<file path="src/rtl/desserializador_pkg.sv">
// rtl/desserializador_pkg.sv - shared types and defaults for the word deserializer (optional feature: DESSER_PARIDADE_EN)
package desserializador_pkg;

  localparam int LARGURA_PADRAO = 16;

`ifdef DESSER_PARIDADE_EN
  typedef enum logic [1:0] {
    OCIOSO   = 2'd0,
    RECEBE   = 2'd1,
    PARIDADE = 2'd2,
    ENTREGA  = 2'd3
  } estado_t;
`else
  typedef enum logic [1:0] {
    OCIOSO  = 2'd0,
    RECEBE  = 2'd1,
    ENTREGA = 2'd3
  } estado_t;
`endif

endpackage

</file>
<file path="src/rtl/desserializador_palavra_if.sv">
// rtl/desserializador_palavra_if.sv - serial input / word output bundle (erro_paridade only with DESSER_PARIDADE_EN)
interface desserializador_palavra_if #(
  parameter int LARGURA = 16
);

  logic               inicio;
  logic               bit_in;
  logic               bit_valido;
  logic [LARGURA-1:0] palavra;
  logic               palavra_valida;
  logic               ocupado;
`ifdef DESSER_PARIDADE_EN
  logic               erro_paridade;
`endif

  modport master (
    output inicio,
    output bit_in,
    output bit_valido,
    input  palavra,
    input  palavra_valida,
`ifdef DESSER_PARIDADE_EN
    input  erro_paridade,
`endif
    input  ocupado
  );

  modport slave (
    input  inicio,
    input  bit_in,
    input  bit_valido,
    output palavra,
    output palavra_valida,
`ifdef DESSER_PARIDADE_EN
    output erro_paridade,
`endif
    output ocupado
  );

endinterface

</file>
<file path="src/rtl/desserializador_palavra_contador_bits.sv">
// rtl/desserializador_palavra_contador_bits.sv - saturating bit counter with clear, enable and last-bit flag
module contador_bits #(
  parameter int LIMITE = 16
) (
  input  logic clk,
  input  logic rst,
  input  logic i_limpa,
  input  logic i_habilita,
  output logic o_terminal
);

  localparam int W = $clog2(LIMITE + 1);
  localparam logic [W-1:0] C_LIMITE = W'(LIMITE);
  localparam logic [W-1:0] C_ULTIMO = W'(LIMITE - 1);

  logic [W-1:0] r_contagem;

  // Count accepted bits; clear has priority and the count never passes LIMITE
  always_ff @(posedge clk) begin
    if (rst) begin
      r_contagem <= '0;
    end else if (i_limpa) begin
      r_contagem <= '0;
    end else if (i_habilita && (r_contagem != C_LIMITE)) begin
      r_contagem <= r_contagem + 1'b1;
    end
  end

  // High while the next accepted bit is the final bit of the word
  assign o_terminal = (r_contagem == C_ULTIMO);

endmodule

</file>
<file path="src/rtl/desserializador_palavra.sv">
// rtl/desserializador_palavra.sv - MSB-first serial to parallel word deserializer (optional parity: DESSER_PARIDADE_EN)
module desserializador_palavra
  import desserializador_pkg::*;
#(
  parameter int LARGURA = LARGURA_PADRAO
) (
  input logic                       clk,
  input logic                       rst,
  desserializador_palavra_if.slave  bus
);

  estado_t            r_estado;
  logic [LARGURA-1:0] r_desloc;
  logic [LARGURA-1:0] r_palavra;
  logic               r_valida;
  logic               r_ocupado;
  logic               w_aceita;
  logic               w_ultimo;
  logic [LARGURA-1:0] w_proximo;
`ifdef DESSER_PARIDADE_EN
  logic               r_erro;
`endif

  // A bit is taken only in RECEBE; a restart on the same cycle drops it
  assign w_aceita  = (r_estado == RECEBE) && bus.bit_valido && !bus.inicio;
  assign w_proximo = LARGURA'({r_desloc, bus.bit_in});

  contador_bits #(
    .LIMITE (LARGURA)
  ) u_contador (
    .clk        (clk),
    .rst        (rst),
    .i_limpa    (bus.inicio),
    .i_habilita (w_aceita),
    .o_terminal (w_ultimo)
  );

  // Frame FSM with registered outputs; ocupado follows the next state
  always_ff @(posedge clk) begin
    if (rst) begin
      r_estado  <= OCIOSO;
      r_desloc  <= '0;
      r_palavra <= '0;
      r_valida  <= 1'b0;
      r_ocupado <= 1'b0;
`ifdef DESSER_PARIDADE_EN
      r_erro    <= 1'b0;
`endif
    end else begin
      r_valida <= 1'b0;
      case (r_estado)
        OCIOSO: begin
          if (bus.inicio) begin
            r_estado  <= RECEBE;
            r_desloc  <= '0;
            r_ocupado <= 1'b1;
          end
        end
        RECEBE: begin
          if (bus.inicio) begin
            r_desloc <= '0;
          end else if (bus.bit_valido) begin
            r_desloc <= w_proximo;
            if (w_ultimo) begin
`ifdef DESSER_PARIDADE_EN
              r_estado  <= PARIDADE;
`else
              r_estado  <= ENTREGA;
              r_palavra <= w_proximo;
              r_valida  <= 1'b1;
              r_ocupado <= 1'b0;
`endif
            end
          end
        end
`ifdef DESSER_PARIDADE_EN
        PARIDADE: begin
          if (bus.inicio) begin
            r_estado <= RECEBE;
            r_desloc <= '0;
          end else if (bus.bit_valido) begin
            r_estado  <= ENTREGA;
            r_palavra <= r_desloc;
            r_erro    <= (^r_desloc) ^ bus.bit_in;
            r_valida  <= 1'b1;
            r_ocupado <= 1'b0;
          end
        end
`endif
        ENTREGA: begin
          if (bus.inicio) begin
            r_estado  <= RECEBE;
            r_desloc  <= '0;
            r_ocupado <= 1'b1;
          end else begin
            r_estado <= OCIOSO;
          end
        end
        default: begin
          r_estado  <= OCIOSO;
          r_ocupado <= 1'b0;
        end
      endcase
    end
  end

  assign bus.palavra        = r_palavra;
  assign bus.palavra_valida = r_valida;
  assign bus.ocupado        = r_ocupado;
`ifdef DESSER_PARIDADE_EN
  assign bus.erro_paridade  = r_erro;
`endif

endmodule

</file>
<file path="src/flat_wrapper.sv">
// flat-port wrapper written by rule: the top's interface ports become plain ports
module desserializador_palavra_flat import desserializador_pkg::*;
#(
  parameter int LARGURA = LARGURA_PADRAO
)
  (clk, rst, bus_inicio, bus_bit_in, bus_bit_valido, bus_palavra, bus_palavra_valida, bus_ocupado);
  desserializador_palavra_if #(.LARGURA(LARGURA)) bus_i ();
  input logic clk;
  input logic rst;
  input wire logic [$bits(bus_i.inicio)-1:0] bus_inicio;
  input wire logic [$bits(bus_i.bit_in)-1:0] bus_bit_in;
  input wire logic [$bits(bus_i.bit_valido)-1:0] bus_bit_valido;
  output wire logic [$bits(bus_i.palavra)-1:0] bus_palavra;
  output wire logic [$bits(bus_i.palavra_valida)-1:0] bus_palavra_valida;
  output wire logic [$bits(bus_i.ocupado)-1:0] bus_ocupado;
  assign bus_i.inicio = bus_inicio;
  assign bus_i.bit_in = bus_bit_in;
  assign bus_i.bit_valido = bus_bit_valido;
  assign bus_palavra = bus_i.palavra;
  assign bus_palavra_valida = bus_i.palavra_valida;
  assign bus_ocupado = bus_i.ocupado;
  desserializador_palavra #(.LARGURA(LARGURA)) u_core (.clk(clk), .rst(rst), .bus(bus_i));
endmodule
</file>
<file path="config.mk">
export PLATFORM = ihp-sg13g2
export DESIGN_NAME = desserializador_palavra_flat
export DESIGN_NICKNAME = d
export VERILOG_FILES = /design/src/rtl/desserializador_pkg.sv /design/src/rtl/desserializador_palavra_if.sv /design/src/rtl/desserializador_palavra_contador_bits.sv /design/src/rtl/desserializador_palavra.sv /design/src/flat_wrapper.sv
export SDC_FILE = /design/constraint.sdc
export NUM_CORES = 1
export LEC_CHECK = 0
export BUFFER_PORTS_ARGS = -buffer_cell sg13g2_buf_2
export CAP_MARGIN = 20
export CORE_ASPECT_RATIO = 1.2
export CORE_MARGIN = 22
export CORE_UTILIZATION = 49
export DETAILED_ROUTE_END_ITERATION = 10
export PLACE_DENSITY = 0.71
export SYNTH_ARGS = -nofsm -noshare
export SYNTH_HDL_FRONTEND = slang
export SYNTH_SLANG_ARGS = --single-unit
</file>
<file path="constraint.sdc">
create_clock -name clk -period 1.51 [get_ports clk]
set_clock_uncertainty 0.2 [all_clocks]
set_input_delay 0.3775 -clock clk [delete_from_list [all_inputs] [get_ports clk]]
set_output_delay 0.3775 -clock clk [all_outputs]
set_load 0.01 [all_outputs]
</file>
== Word-level counts from Yosys, hierarchy flattened ==
Index checks and enable logic that the tools add are counted.

* Add/sub/neg operators: 1
* Multiply operators: 0
* Divide/modulo/power cells: 0
* Magnitude comparators: 0
* Eq/ne operators: 10
* Shifts and indexed selects: 0
* Muxes and demuxes: 16
* Bitwise logic cells: 3
* Reduce and logical (&&, ||, !) cells: 13

{| class="wikitable"
|+ Operators by type and width
! operator !! count
|-
| 2-to-1 mux 15 bit || 3
|-
| one-hot mux 15 bit (2 select lines) || 1
|-
| AND reduction 4 bit || 3
|-
| 2-to-1 mux 2 bit || 4
|-
| != test 2 bit (second input constant) || 4
|-
| 2-to-1 mux 1 bit || 6
|-
| one-hot mux 2 bit (3 select lines) || 1
|-
| adder 5 x 1 -> 5 bit (second input constant) || 1
|-
| == test 5 x 4 -> 1 bit (second input constant) || 1
|-
| != test 5 bit (second input constant) || 1
|-
| OR reduction 2 bit || 2
|-
| OR reduction 4 bit || 1
|-
| logical AND 1 bit || 3
|-
| != test 3 bit (second input constant) || 1
|-
| NOT 1 bit || 3
|-
| AND reduction 3 bit || 1
|-
| == test 2 x 1 -> 1 bit (second input constant) || 1
|-
| == test 2 bit (second input constant) || 1
|-
| zero test 2 bit || 1
|-
| != test 2 x 1 -> 1 bit (second input constant) || 1
|-
| one-hot mux 1 bit (2 select lines) || 1
|-
| nonzero test 2 bit || 1
|-
| zero test 1 bit || 1
|}

* Register bits: 40
* Latch bits: 0
* RAM bits: 0
* ROM bits: 0
* Input port bits: 5
* Output and inout port bits: 18
* Word-level logic and storage cells: 49
* Memories kept: 0

== Longest topological paths before layout ==
Gate-level depths: netlist of the first run.

* Depth in word-level cells: 5
* Depth in mapped cells: 7
* Mapped depth without buffers: 4

== By module ==
A second synthesis of the first run with hierarchy kept.

* Cells, all modules: 206
* Area total of the unflattened synthesis: 3,668.7 um^2

{| class="wikitable"
|+ By module, submodules not included
! module !! instances !! cells an instance !! area an instance (um^2) !! seq. area each (um^2)
|-
| desserializador_palavra || 1 || 178 || 3,206.0 || 1,714.6
|-
| contador_bits || 1 || 28 || 462.7 || 244.9
|}

== Worst setup path after synthesis of the first run ==
Ideal clock, no wire load.

* Path kind: in2reg
* Start point: input port bus_bit_valido
* End point: register u_core.r_palavra[10] (netlist: u_core.bus.palavra[10])
* Library setup time: 0.127 ns
* Arrival: 1.135 ns
* Data required time: 1.183 ns
* Path slack: 0.048 ns
* Cell stages on the path: 6
* Path buffers: 2
* Cell sequence: nand3b_1 buf_1 nor4_2 buf_8 nand2_2 a21oi_2

* Cells in the longest elaborated chain, start to end: 1

{| class="wikitable"
|+ Ends and longest elaborated chain
! what !! line !! text
|-
| start: declaration || flat_wrapper.sv:12 || <nowiki>input wire logic [$bits(bus_i.bit_valido)-1:0] bus_bit_valido;</nowiki>
|-
| AND reduction 4 bit (no line) || -- ||
|-
| end signal: assignment || desserializador_palavra.sv:69 || <nowiki>r_palavra <= w_proximo;</nowiki>
|-
| end: declaration || desserializador_palavra.sv:14 || <nowiki>logic [LARGURA-1:0] r_palavra;</nowiki>
|}

Every way passes these cells.
A chain may end at the register's enable or synchronous reset.

== Worst setup path after layout of the first run ==
* Start point: register u_core.r_estado[0]
* End point: register u_core.r_palavra[7] (netlist: u_core.bus.palavra[7])

* Cells in the longest elaborated chain, start to end: 2

{| class="wikitable"
|+ Ends and longest elaborated chain
! what !! line !! text
|-
| start: declaration || desserializador_palavra.sv:12 || <nowiki>estado_t r_estado;</nowiki>
|-
| start signal: assignment || desserializador_palavra.sv:41 || <nowiki>r_estado <= OCIOSO;</nowiki>
|-
| start signal: assignment || desserializador_palavra.sv:54 || <nowiki>r_estado <= RECEBE;</nowiki>
|-
| start signal: assignment || desserializador_palavra.sv:68 || <nowiki>r_estado <= ENTREGA;</nowiki>
|-
| == test 2 x 1 -> 1 bit || desserializador_palavra.sv:51 || <nowiki>case (r_estado)</nowiki>
|-
| AND reduction 4 bit (no line) || -- ||
|}

Every way passes these cells.

==> metrics.md, run 1 <==
| Metric | Value |
|---|---|
| Initial antenna violation count | 0 |
| Maxcap violations | 0 |
| Die height | 133 microns |
| GP Congestion | 0.502 |
| Worst setup SP type | register |
| RSZ-0062 raised after global routing | false |
| I/O Pins | 23 |
| R2R setup slack | 0.18 ns |
| Initial Utilization | 0.503 |
| Fmax | 0.751 GHz |
| Worst Tran Pin Value | 0.219 ns |
| Post-route ant nets | 0 |
| CTS Hold Buffers Added | 0 |
| CP Class | reg2reg |
| Count of clock tree sinks | 40 |
| Vias per inst | 4.94 |
| CP top delay family | simple AND/OR/NAND/NOR gates |
| Root Driver | buf_4 |
| Routed WL per cell | 18.8 microns |
| Final hold slack | 0.0896 ns |
| DR DRC count | 0 |
| Hold Crit Class | reg2reg |
| Crit path buffers/inverters | 1 |
| Area Overhead vs Synth | 20.5% |
| Vias in the first global route | 1355 |
| Mapped Area | 3240 sq um |
| Core area | 6430 sq um |
| Yosys reg bits | 40 |
| # diodes | 0 |
| Detailed Route WL | 4.82 mm |
| Reg-to-Reg End | u_core.bus.palavra[7] |
| Initial DRC count | 76 |
| Hold Path Depth | 2 |
| H-tree levels | 3 |
| GRT Overall Usage | 0.0475 |
| Period utilisation layout | 0.882 |
| Port bufs | 22 |
| WP data required | 1.41 ns |
| CP Capture Type | register |
| Hpwl dp | 3.72 mm |
| Cell depth of the worst setup path | 5 |
| Sequential area share after synthesis | 0.606 |
| Slew headroom | 0.913 |
| Share of the synthesized area in the top cell type | 0.606 |
| Total CTS buffers | 9 |
| Maximum root-to-sink buffer count | 2 |
| Critical path arrival | 1.23 ns |
| Tmin final | 1.33 ns |
| Via count | 1265 |
| Cells after Synth | 181 |
| Status | completed |
| Largest incremental delay on the critical path | 0.30 ns |
| Die area | 15700 sq um |
| Cells on worst reg2reg path | 5 |
| Grt total ovfl | 0 |
| Pin count of the biggest net entering global routing | 9 |
| CTS resizes | 0 |
| WHS Endpoint | u_core.bus.ocupado |
| Synth area leaders | dfrbpq_1 (61%), nand2_1 (8.7%), a21oi_2 (4.0%) |
| Leak | 170 nW |
| Cell variety after synth | 24 |
| Slew Viols, Final | 0 |
| Yosys top cell by area | dfrbpq_1 |
| Final Setup Violations | 0 |
| Setup TNS after final layout | 0 ns |
| Final Hold Viols | 0 |
| Clock-pin transition on the worst setup and hold timing paths | 0.04 ns |
| First-pass GRT wire length | 8.01 mm |
| FF-to-FF Start | u_core.r_estado[0] |
| Max-fanout violation count | 0 |
| Synth Warn # | 1 |
| Share of layout cells above drive strength 1 | 0.230 |
| Cell Chain, Critical Path | nand3b_1, or4_2, buf_2, nand2_1, a21oi_2 |
| Drt pass-1 iters | 4 |
| # Post-CTS Setup Buffers | 0 |
| Skew-Pair Late Insertion Delay | 0.22 ns |
| # nets final | 263 |
| CTS tree | done |
| Std cell rows | 23 |
| Syn Area/Cell | 17.9 sq um |
| Die W | 118 microns |
| CP Max Fanout | 8 |
| Slowest CP cell | or4_2 |
| Worst vdd ir | 4640 uV |
| Pwr dens | 497 nW/um^2 |
| Tap cell count | 0 |
| Hold path startpoint | u_core.bus.ocupado |
## per-stage QoR
stage	utilization	instance area, sq um	instances	setup slack [ns]	power, mW
floorplan	-	3520	220	0.0477	1.49
global placement	0.586	3770	247	0.0465	1.51
detailed placement	0.586	3770	247	0.0421	1.51
CTS	0.606	3900	256	0.183	1.95
global route	0.606	3900	256	0.0909	2.00
finish	0.606	3900	256	0.179	1.94
## worst reg2reg max path, stage delays in order, from the launching register on
cell and delay (ns):
dfrbpq_1 0.26, nand3b_1 0.19, or4_2 0.30, buf_2 0.13
nand2_1 0.06, a21oi_2 0.06
## routing by layer
metal,wire length [microns],vias to the layer above,global-route usage
Metal1,-,744,-
Metal4,38,0,0
Metal2,2690,513,0.128
Metal3,2090,8,0.0696
Metal5,0,-,0
## synth_stat cells
library cell  count
a21o_1            1
a21oi_1          11
a21oi_2           9
a221oi_1          1
a22oi_1           4
buf_1             7
buf_2             2
buf_8             1
dfrbpq_1         40
inv_1            16
nand2_1          39
nand2_2           9
nand3_1           1
nand3b_1          1
nand4_1           1
nor2_1            8
nor3_1            1
nor4_1            5
nor4_2            1
o21ai_1          14
or2_1             3
or4_2             2
tiehi             1
xnor2_1           3
## how the worst max path moves through the flow
stage                  startpoint                     end
3_5_place_dp       bus_bit_valido   u_core.bus.palavra[7]
4_1_cts        u_core.r_estado[0]   u_core.bus.palavra[7]
2_1_floorplan      bus_bit_valido  u_core.bus.palavra[10]
6_report       u_core.r_estado[0]   u_core.bus.palavra[7]
3_3_place_gp       bus_bit_valido   u_core.bus.palavra[7]
5_1_grt        u_core.r_estado[0]      u_core.r_desloc[4]
## placed cells by master, fill, tap and decap left out
| cell | synthesis | layout |
|---|---|---|
| nand3_1 | 1 | 1 |
| buf_2 | 2 | 27 |
| nor3_1 | 1 | 1 |
| inv_1 | 16 | 16 |
| nand2_1 | 39 | 39 |
| xnor2_1 | 3 | 3 |
| nor4_2 | 1 | 1 |
| nand2_2 | 9 | 9 |
| buf_8 | 1 | 1 |
| a21oi_2 | 9 | 9 |
| o21ai_1 | 14 | 14 |
| dfrbpq_1 | 40 | 40 |
| buf_1 | 7 | 8 |
| a221oi_1 | 1 | 1 |
| a21oi_1 | 11 | 11 |
| or4_2 | 2 | 2 |
| nand3b_1 | 1 | 1 |
| nand4_1 | 1 | 1 |
| buf_4 | 0 | 10 |
| or2_1 | 3 | 3 |
| a22oi_1 | 4 | 4 |
| nor4_1 | 5 | 5 |
| a21o_1 | 1 | 1 |
| tiehi | 1 | 40 |
| nor2_1 | 8 | 8 |
## report_power, final
part | switching, mW | internal [mW] | total, mW
Sequential | 0.00345 | 1.44 | 1.44
Combinational | 0.0368 | 0.0151 | 0.0519
Clock | 0.228 | 0.218 | 0.447
## cells by family (layout without fill, tap and decap cells)
kind of cell	count (synthesis)	after routing	share of synthesized area
AOI/OAI and AO/OA	40	40	0.132
buffers and inverters	26	62	0.0555
DFF	40	40	0.606
and+or+nand+nor	71	71	0.191
xor gates and xnor gates	3	3	0.0135
other	1	40	0.00224
## state kept, by name (all words and copies together), names as in the netlist
signal                        count
u_core.r_desloc                  15
u_core.bus.palavra_valida         1
u_core.bus.palavra               16
u_core.u_contador.r_contagem      5
u_core.bus.ocupado                1
u_core.r_estado                   2
## final cells by class
cell class	instances	area (sq um)
repair buffers	37	341
multi-input cells	114	1090
clock buffers	9	131
flip-flops and latches	40	1960
inverters	16	87.1
tie cells	40	290
fillers	362	2530
Note: power is estimated with default switching activity, not from simulation.
==> inputs of run 2 (changes only) <==
--- a/config.mk
+++ b/config.mk
@@ -7,11 +7,12 @@
 export LEC_CHECK = 0
 export BUFFER_PORTS_ARGS = -buffer_cell sg13g2_buf_2
 export CAP_MARGIN = 20
-export CORE_ASPECT_RATIO = 1.2
+export CELL_PAD_IN_SITES_DETAIL_PLACEMENT = 0
+export CELL_PAD_IN_SITES_GLOBAL_PLACEMENT = 1
 export CORE_MARGIN = 22
-export CORE_UTILIZATION = 49
+export CORE_UTILIZATION = 46
 export DETAILED_ROUTE_END_ITERATION = 10
-export PLACE_DENSITY = 0.71
+export PLACE_DENSITY_LB_ADDON = 0.1
 export SYNTH_ARGS = -nofsm -noshare
 export SYNTH_HDL_FRONTEND = slang
 export SYNTH_SLANG_ARGS = --single-unit
==> run 2 against run 1 <==
Against the previous run:
- die area increased by 4.0%
- core utilization decreased by 3.8 points
- first-iteration DRC count decreased by 28%
- largest cell class unchanged
==> metrics.md, run 2 (synthesized netlist as in run 1, its figures left out) <==
| Metric | Value |
|---|---|
| Reg-to-Reg End | u_core.u_contador.r_contagem[0] |
| Max FFs per register | 16 |
| Via count | 1325 |
| Total CTS buffers | 9 |
| Cells on worst reg2reg path | 5 |
| GP Congestion | 0.478 |
| Tmin final | 1.33 ns |
| Routed WL per cell | 19.8 microns |
| Setup TNS after final layout | 0 ns |
| Worst setup SP type | register |
| First-pass GRT wire length | 8.56 mm |
| Drt pass-1 iters | 4 |
| Status | completed |
| Pwr dens | 490 nW/um^2 |
| Area Overhead vs Synth | 22.0% |
| Vias per inst | 5.16 |
| Port bufs | 22 |
| CP Capture Type | register |
| Maximum root-to-sink buffer count | 2 |
| Final Hold Viols | 0 |
| RSZ-0062 raised after global routing | false |
| Std cell rows | 22 |
| # diodes | 0 |
| DR DRC count | 0 |
| Fmax | 0.751 GHz |
| Period utilisation layout | 0.881 |
| Initial antenna violation count | 0 |
| Tap cell count | 0 |
| WHS Endpoint | u_core.r_desloc[10] |
| Slew headroom | 0.901 |
| Hold Path Depth | 2 |
| Worst vdd ir | 3300 uV |
| Die height | 128 microns |
| Max-fanout violation count | 0 |
| Post-route ant nets | 0 |
| Hold path startpoint | u_core.r_desloc[10] |
| # Post-CTS Setup Buffers | 0 |
| CTS tree | done |
| Initial Utilization | 0.466 |
| Slew Viols, Final | 0 |
| Hold Crit Class | reg2reg |
| Count of clock tree sinks | 40 |
| Final Setup Violations | 0 |
| Leak | 206 nW |
| FF-to-FF Start | u_core.r_estado[0] |
| Core area | 6950 sq um |
| R2R setup slack | 0.18 ns |
| I/O Pins | 23 |
| Die area | 16300 sq um |
| Critical path arrival | 1.22 ns |
| Skew-Pair Late Insertion Delay | 0.22 ns |
| Vias in the first global route | 1419 |
| CTS Hold Buffers Added | 0 |
| Root Driver | buf_4 |
| Initial DRC count | 55 |
| Worst Tran Pin Value | 0.249 ns |
| GRT Overall Usage | 0.0478 |
| Most frequent cells in the layout | dfrbpq_1 (40), tiehi (40), nand2_1 (39) |
| Hpwl dp | 4.03 mm |
| Detailed Route WL | 5.09 mm |
| Grt total ovfl | 0 |
| Maxcap violations | 0 |
| Clock-pin transition on the worst setup and hold timing paths | 0.04 ns |
| Final hold slack | 0.0955 ns |
| WP data required | 1.40 ns |
| CP Class | reg2reg |
| Pin count of the biggest net entering global routing | 9 |
| H-tree levels | 3 |
| # nets final | 264 |
| Die W | 128 microns |
| Share of layout cells above drive strength 1 | 0.233 |
| CTS resizes | 0 |
| CP Max Fanout | 8 |
==> run 2: critical path, cell delays in order (launching register included) <==
cell,delay (ns)
dfrbpq_1,0.26
nand3b_1,0.20
buf_1,0.15
nor2_1,0.19
nand3_1,0.12
a21oi_1,0.09
==> run 2: area by class of cell <==
type	count	area, sq um
multi-input combinational	114	1090
sequential	40	1960
tie	40	290
fill	375	3000
timing repair buffer	38	390
clock buffer	9	131
inverter	16	87.1
==> run 2: worst max path at each step <==
stage	slack, ns	cells after the start	endpoint	start
floorplan	0.05	6	u_core.bus.palavra[10]	bus_bit_valido
global placement	0.06	7	u_core.bus.palavra[1]	bus_bit_valido
detailed placement	0.04	6	u_core.u_contador.r_contagem[0]	bus_bit_valido
CTS	0.18	5	u_core.u_contador.r_contagem[0]	u_core.r_estado[0]
global route	0.1	5	u_core.u_contador.r_contagem[0]	u_core.r_estado[0]
finish	0.18	5	u_core.u_contador.r_contagem[0]	u_core.r_estado[0]
==> run 2: per-layer routing <==
metal | global-route usage | vias up | wire length [microns]
Metal5 | 0 | - | 0
Metal4 | 0 | 0 | 56
Metal3 | 0.0724 | 18 | 2070
Metal2 | 0.126 | 565 | 2960
Metal1 | - | 742 | -
==> run 2: where the power goes <==
part | switching (mW) | internal, mW
combinational | 0.0379 | 0.0156
clock | 0.224 | 0.218
sequential | 0.00344 | 1.44
total | 0.265 | 1.67
==> run 2: metrics by stage <==
step | cell area, sq um | power, mW | std cells | utilization | worst slack (ns)
floorplan | 3520 | 1.49 | 220 | - | 0.0477
global placement | 3820 | 1.51 | 248 | 0.549 | 0.0609
detailed placement | 3820 | 1.51 | 248 | 0.549 | 0.0352
CTS | 3950 | 1.95 | 257 | 0.568 | 0.176
global route | 3950 | 1.99 | 257 | 0.568 | 0.0980
finish | 3950 | 1.93 | 257 | 0.568 | 0.179
==> inputs of run 3 (changes only) <==
--- a/config.mk
+++ b/config.mk
@@ -5,10 +5,12 @@
 export SDC_FILE = /design/constraint.sdc
 export NUM_CORES = 1
 export LEC_CHECK = 0
-export BUFFER_PORTS_ARGS = -buffer_cell sg13g2_buf_2
+export ABC_AREA = 1
+export BUFFER_PORTS_ARGS = -buffer_cell sg13g2_buf_1
 export CAP_MARGIN = 20
 export CELL_PAD_IN_SITES_DETAIL_PLACEMENT = 0
 export CELL_PAD_IN_SITES_GLOBAL_PLACEMENT = 1
+export CORE_ASPECT_RATIO = 0.5
 export CORE_MARGIN = 22
 export CORE_UTILIZATION = 46
 export DETAILED_ROUTE_END_ITERATION = 10
==> constraint.sdc (replaced) <==
create_clock -name clk -period 1.51 [get_ports clk]
set_clock_uncertainty 0.2 [all_clocks]
set_input_delay 0.151 -clock clk [delete_from_list [all_inputs] [get_ports clk]]
set_output_delay 0.151 -clock clk [all_outputs]
set_load 0.01 [all_outputs]
==> run 3 against run 2 <==
Against the previous run:
- count of clock-buffer cells in the layout is the same
- register-to-register slack gained 0.05 ns
- synthesized cell count grew 25%
- sequential power is essentially flat
- global-route usage shrank 0.16 points
- area after synthesis grew 9.6%
- critical path depth grew 7
- combinational power grew 33%
- final area grew 8.9%
- wire length grew 5.3%
==> metrics.md, run 3 <==
| Metric | Value |
|---|---|
| Drt pass-1 iters | 4 |
| Vias per inst | 4.76 |
| Initial Utilization | 0.474 |
| Count of clock tree sinks | 40 |
| Main synth FF type | dfrbpq_1 |
| Pin count of the biggest net entering global routing | 9 |
| Total CTS buffers | 9 |
| WP data required | 1.42 ns |
| CTS tree | done |
| Share of the synthesized area in the top cell type | 0.552 |
| Clock-pin transition on the worst setup and hold timing paths | 0.04 ns |
| Cell variety after synth | 20 |
| Skew-Pair Late Insertion Delay | 0.22 ns |
| Root Driver | buf_4 |
| Leak | 213 nW |
| Final Setup Violations | 0 |
| Routed WL per cell | 17.1 microns |
| Area Overhead vs Synth | 21.1% |
| Synth Warn # | 1 |
| Period utilisation layout | 0.941 |
| Hold path startpoint | rst |
| Sequential area share after synthesis | 0.552 |
| Die height | 106 microns |
| Mapped Area | 3550 sq um |
| Placed cell areas | 4100 sq um |
| CP Class | in2reg |
| Hpwl dp | 4.28 mm |
| Via count | 1495 |
| WHS Endpoint | u_core.r_desloc[12] |
| Tmin final | 1.42 ns |
| Synth area leaders | dfrbpq_1 (55%), nand2_1 (9.8%), nand4_1 (4.9%) |
| Worst Tran Pin Value | 0.196 ns |
| Worst setup SP type | input pin |
| # nets final | 321 |
| Critical path arrival | 1.33 ns |
| Max-fanout violation count | 0 |
| Cells after Synth | 227 |
| Hold Path Depth | 3 |
| Metal4 routed WL | 19 microns |
| I/O Pins | 23 |
| Maxcap violations | 0 |
| # diodes | 0 |
| CP Max Fanout | 8 |
| DR DRC count | 0 |
| Slew Viols, Final | 0 |
| H-tree levels | 3 |
| Pwr dens | 455 nW/um^2 |
| Post-Layout Inst Area | 4300 sq um |
| Detailed Route WL | 5.36 mm |
| First-pass GRT wire length | 9.45 mm |
| Yosys reg bits | 40 |
| Status | completed |
| Most common cell in the netlist | nand2_1 |
| Vias in the first global route | 1692 |
| Yosys top cell by area | dfrbpq_1 |
| Die area | 17800 sq um |
| Maximum root-to-sink buffer count | 2 |
| Cells on worst reg2reg path | 10 |
| Tap cell count | 0 |
| Metal2 wire length | 3.00 mm |
| Post-route ant nets | 0 |
| Hold Crit Class | in2reg |
| Metal3 wire len | 2.33 mm |
| Commonest non-fill, non-tap cell in the layout | nand2_1 |
| Std cell rows | 16 |
| Pre-CTS WS | 0.162 ns |
| Core area | 7490 sq um |
| Die W | 168 microns |
| Reg-to-Reg End | u_core.u_contador.r_contagem[0] |
| GRT Overall Usage | 0.0462 |
| Port bufs | 22 |
| FF-to-FF Start | u_core.r_estado[1] |
| Most frequent cells in the layout | nand2_1 (48), buf_1 (41), dfrbpq_1 (40), tiehi (40), inv_1 (27) |
| Share of layout cells above drive strength 1 | 0.0987 |
| Fmax | 0.704 GHz |
| Top cells by count, synth | nand2_1 (48), dfrbpq_1 (40), inv_1 (27) |
| Syn Area/Cell | 15.6 sq um |
| R2R setup slack | 0.23 ns |
| Max FFs per register | 16 |
| Fin worst setup slack | 0.0895 ns |
| Power, Total | 1.95 mW |
| Slew headroom | 0.922 |
| Initial antenna violation count | 0 |
| GP Congestion | 0.485 |
| Initial DRC count | 37 |
| CP Capture Type | register |
| Grt total ovfl | 0 |
| Final Hold Viols | 0 |
| Worst vdd ir | 4580 uV |
[run 3: timing repair]
| action | CTS | global route |
|---|---|---|
| resized for setup | 0 | 6 |
| hold endpoints to repair | 4 | 0 |
| setup endpoints to repair | 0 | 23 |
| setup buffers | 0 | 1 |
| hold buffers | 2 | 0 |
[run 3: per-layer routing]
metal   track usage  part of all wire
Metal2        0.117              0.56
Metal5            0                 0
Metal4            0            0.0035
Metal3       0.0737              0.44
[run 3: logic make-up after synthesis]
| logic type | after synthesis | share of synthesized area |
|---|---|---|
| AND/OR/NAND/NOR | 124 | 0.315 |
| flip-flops | 40 | 0.552 |
| buffers and inverters | 40 | 0.0742 |
| AO/OA/AOI/OAI | 22 | 0.0563 |
| other | 1 | 0.00205 |
[run 3: worst max-delay path by stage]
| stage | from | to | slack (ns) |
|---|---|---|---|
| floorplan | u_core.u_contador.r_contagem[0] | u_core.bus.palavra[1] | 0.38 |
| global placement | bus_inicio | u_core.r_desloc[7] | 0.19 |
| detailed placement | bus_inicio | u_core.r_desloc[8] | 0.16 |
| CTS | bus_inicio | u_core.r_desloc[8] | 0.02 |
| global route | bus_inicio | u_core.u_contador.r_contagem[0] | -0.001 |
| finish | bus_inicio | u_core.u_contador.r_contagem[0] | 0.09 |
[run 3: critical path: stages]
cell and delay, ns:
dlygate4sd3_1 0.36, buf_1 0.09, inv_1 0.06, nand2_1 0.06
nor2_2 0.08, buf_4 0.13, buf_2 0.10, inv_1 0.03
a21oi_1 0.09, nand2_1 0.09, nand2_1 0.05, nor2_1 0.03
[run 3: stage by stage]
step                      utilization   TNS, ns  std cells  hold WS (ns)
after global placement          0.547         0        302        0.0866
after CTS                       0.569         0        313        0.0160
final                           0.574         0        314        0.0108
after detailed placement        0.547         0        302        0.0925
after floorplan                     -         0        266       0.00372
after global routing            0.574  -0.00109        314        0.0285
[run 3: power by group]
group	internal (mW)	switching (mW)	total [mW]
clock	0.218	0.229	0.447
combinational	0.0236	0.0473	0.0709
sequential	1.43	0.00170	1.44
total	1.68	0.278	1.95
[run 3: cell type report]
type	instances	area [sq um]
flip-flops and latches	40	1960
inverters	27	147
clock buffers	9	131
fillers	432	3190
repair buffers	52	448
multi-input cells	146	1320
tie cells	40	290
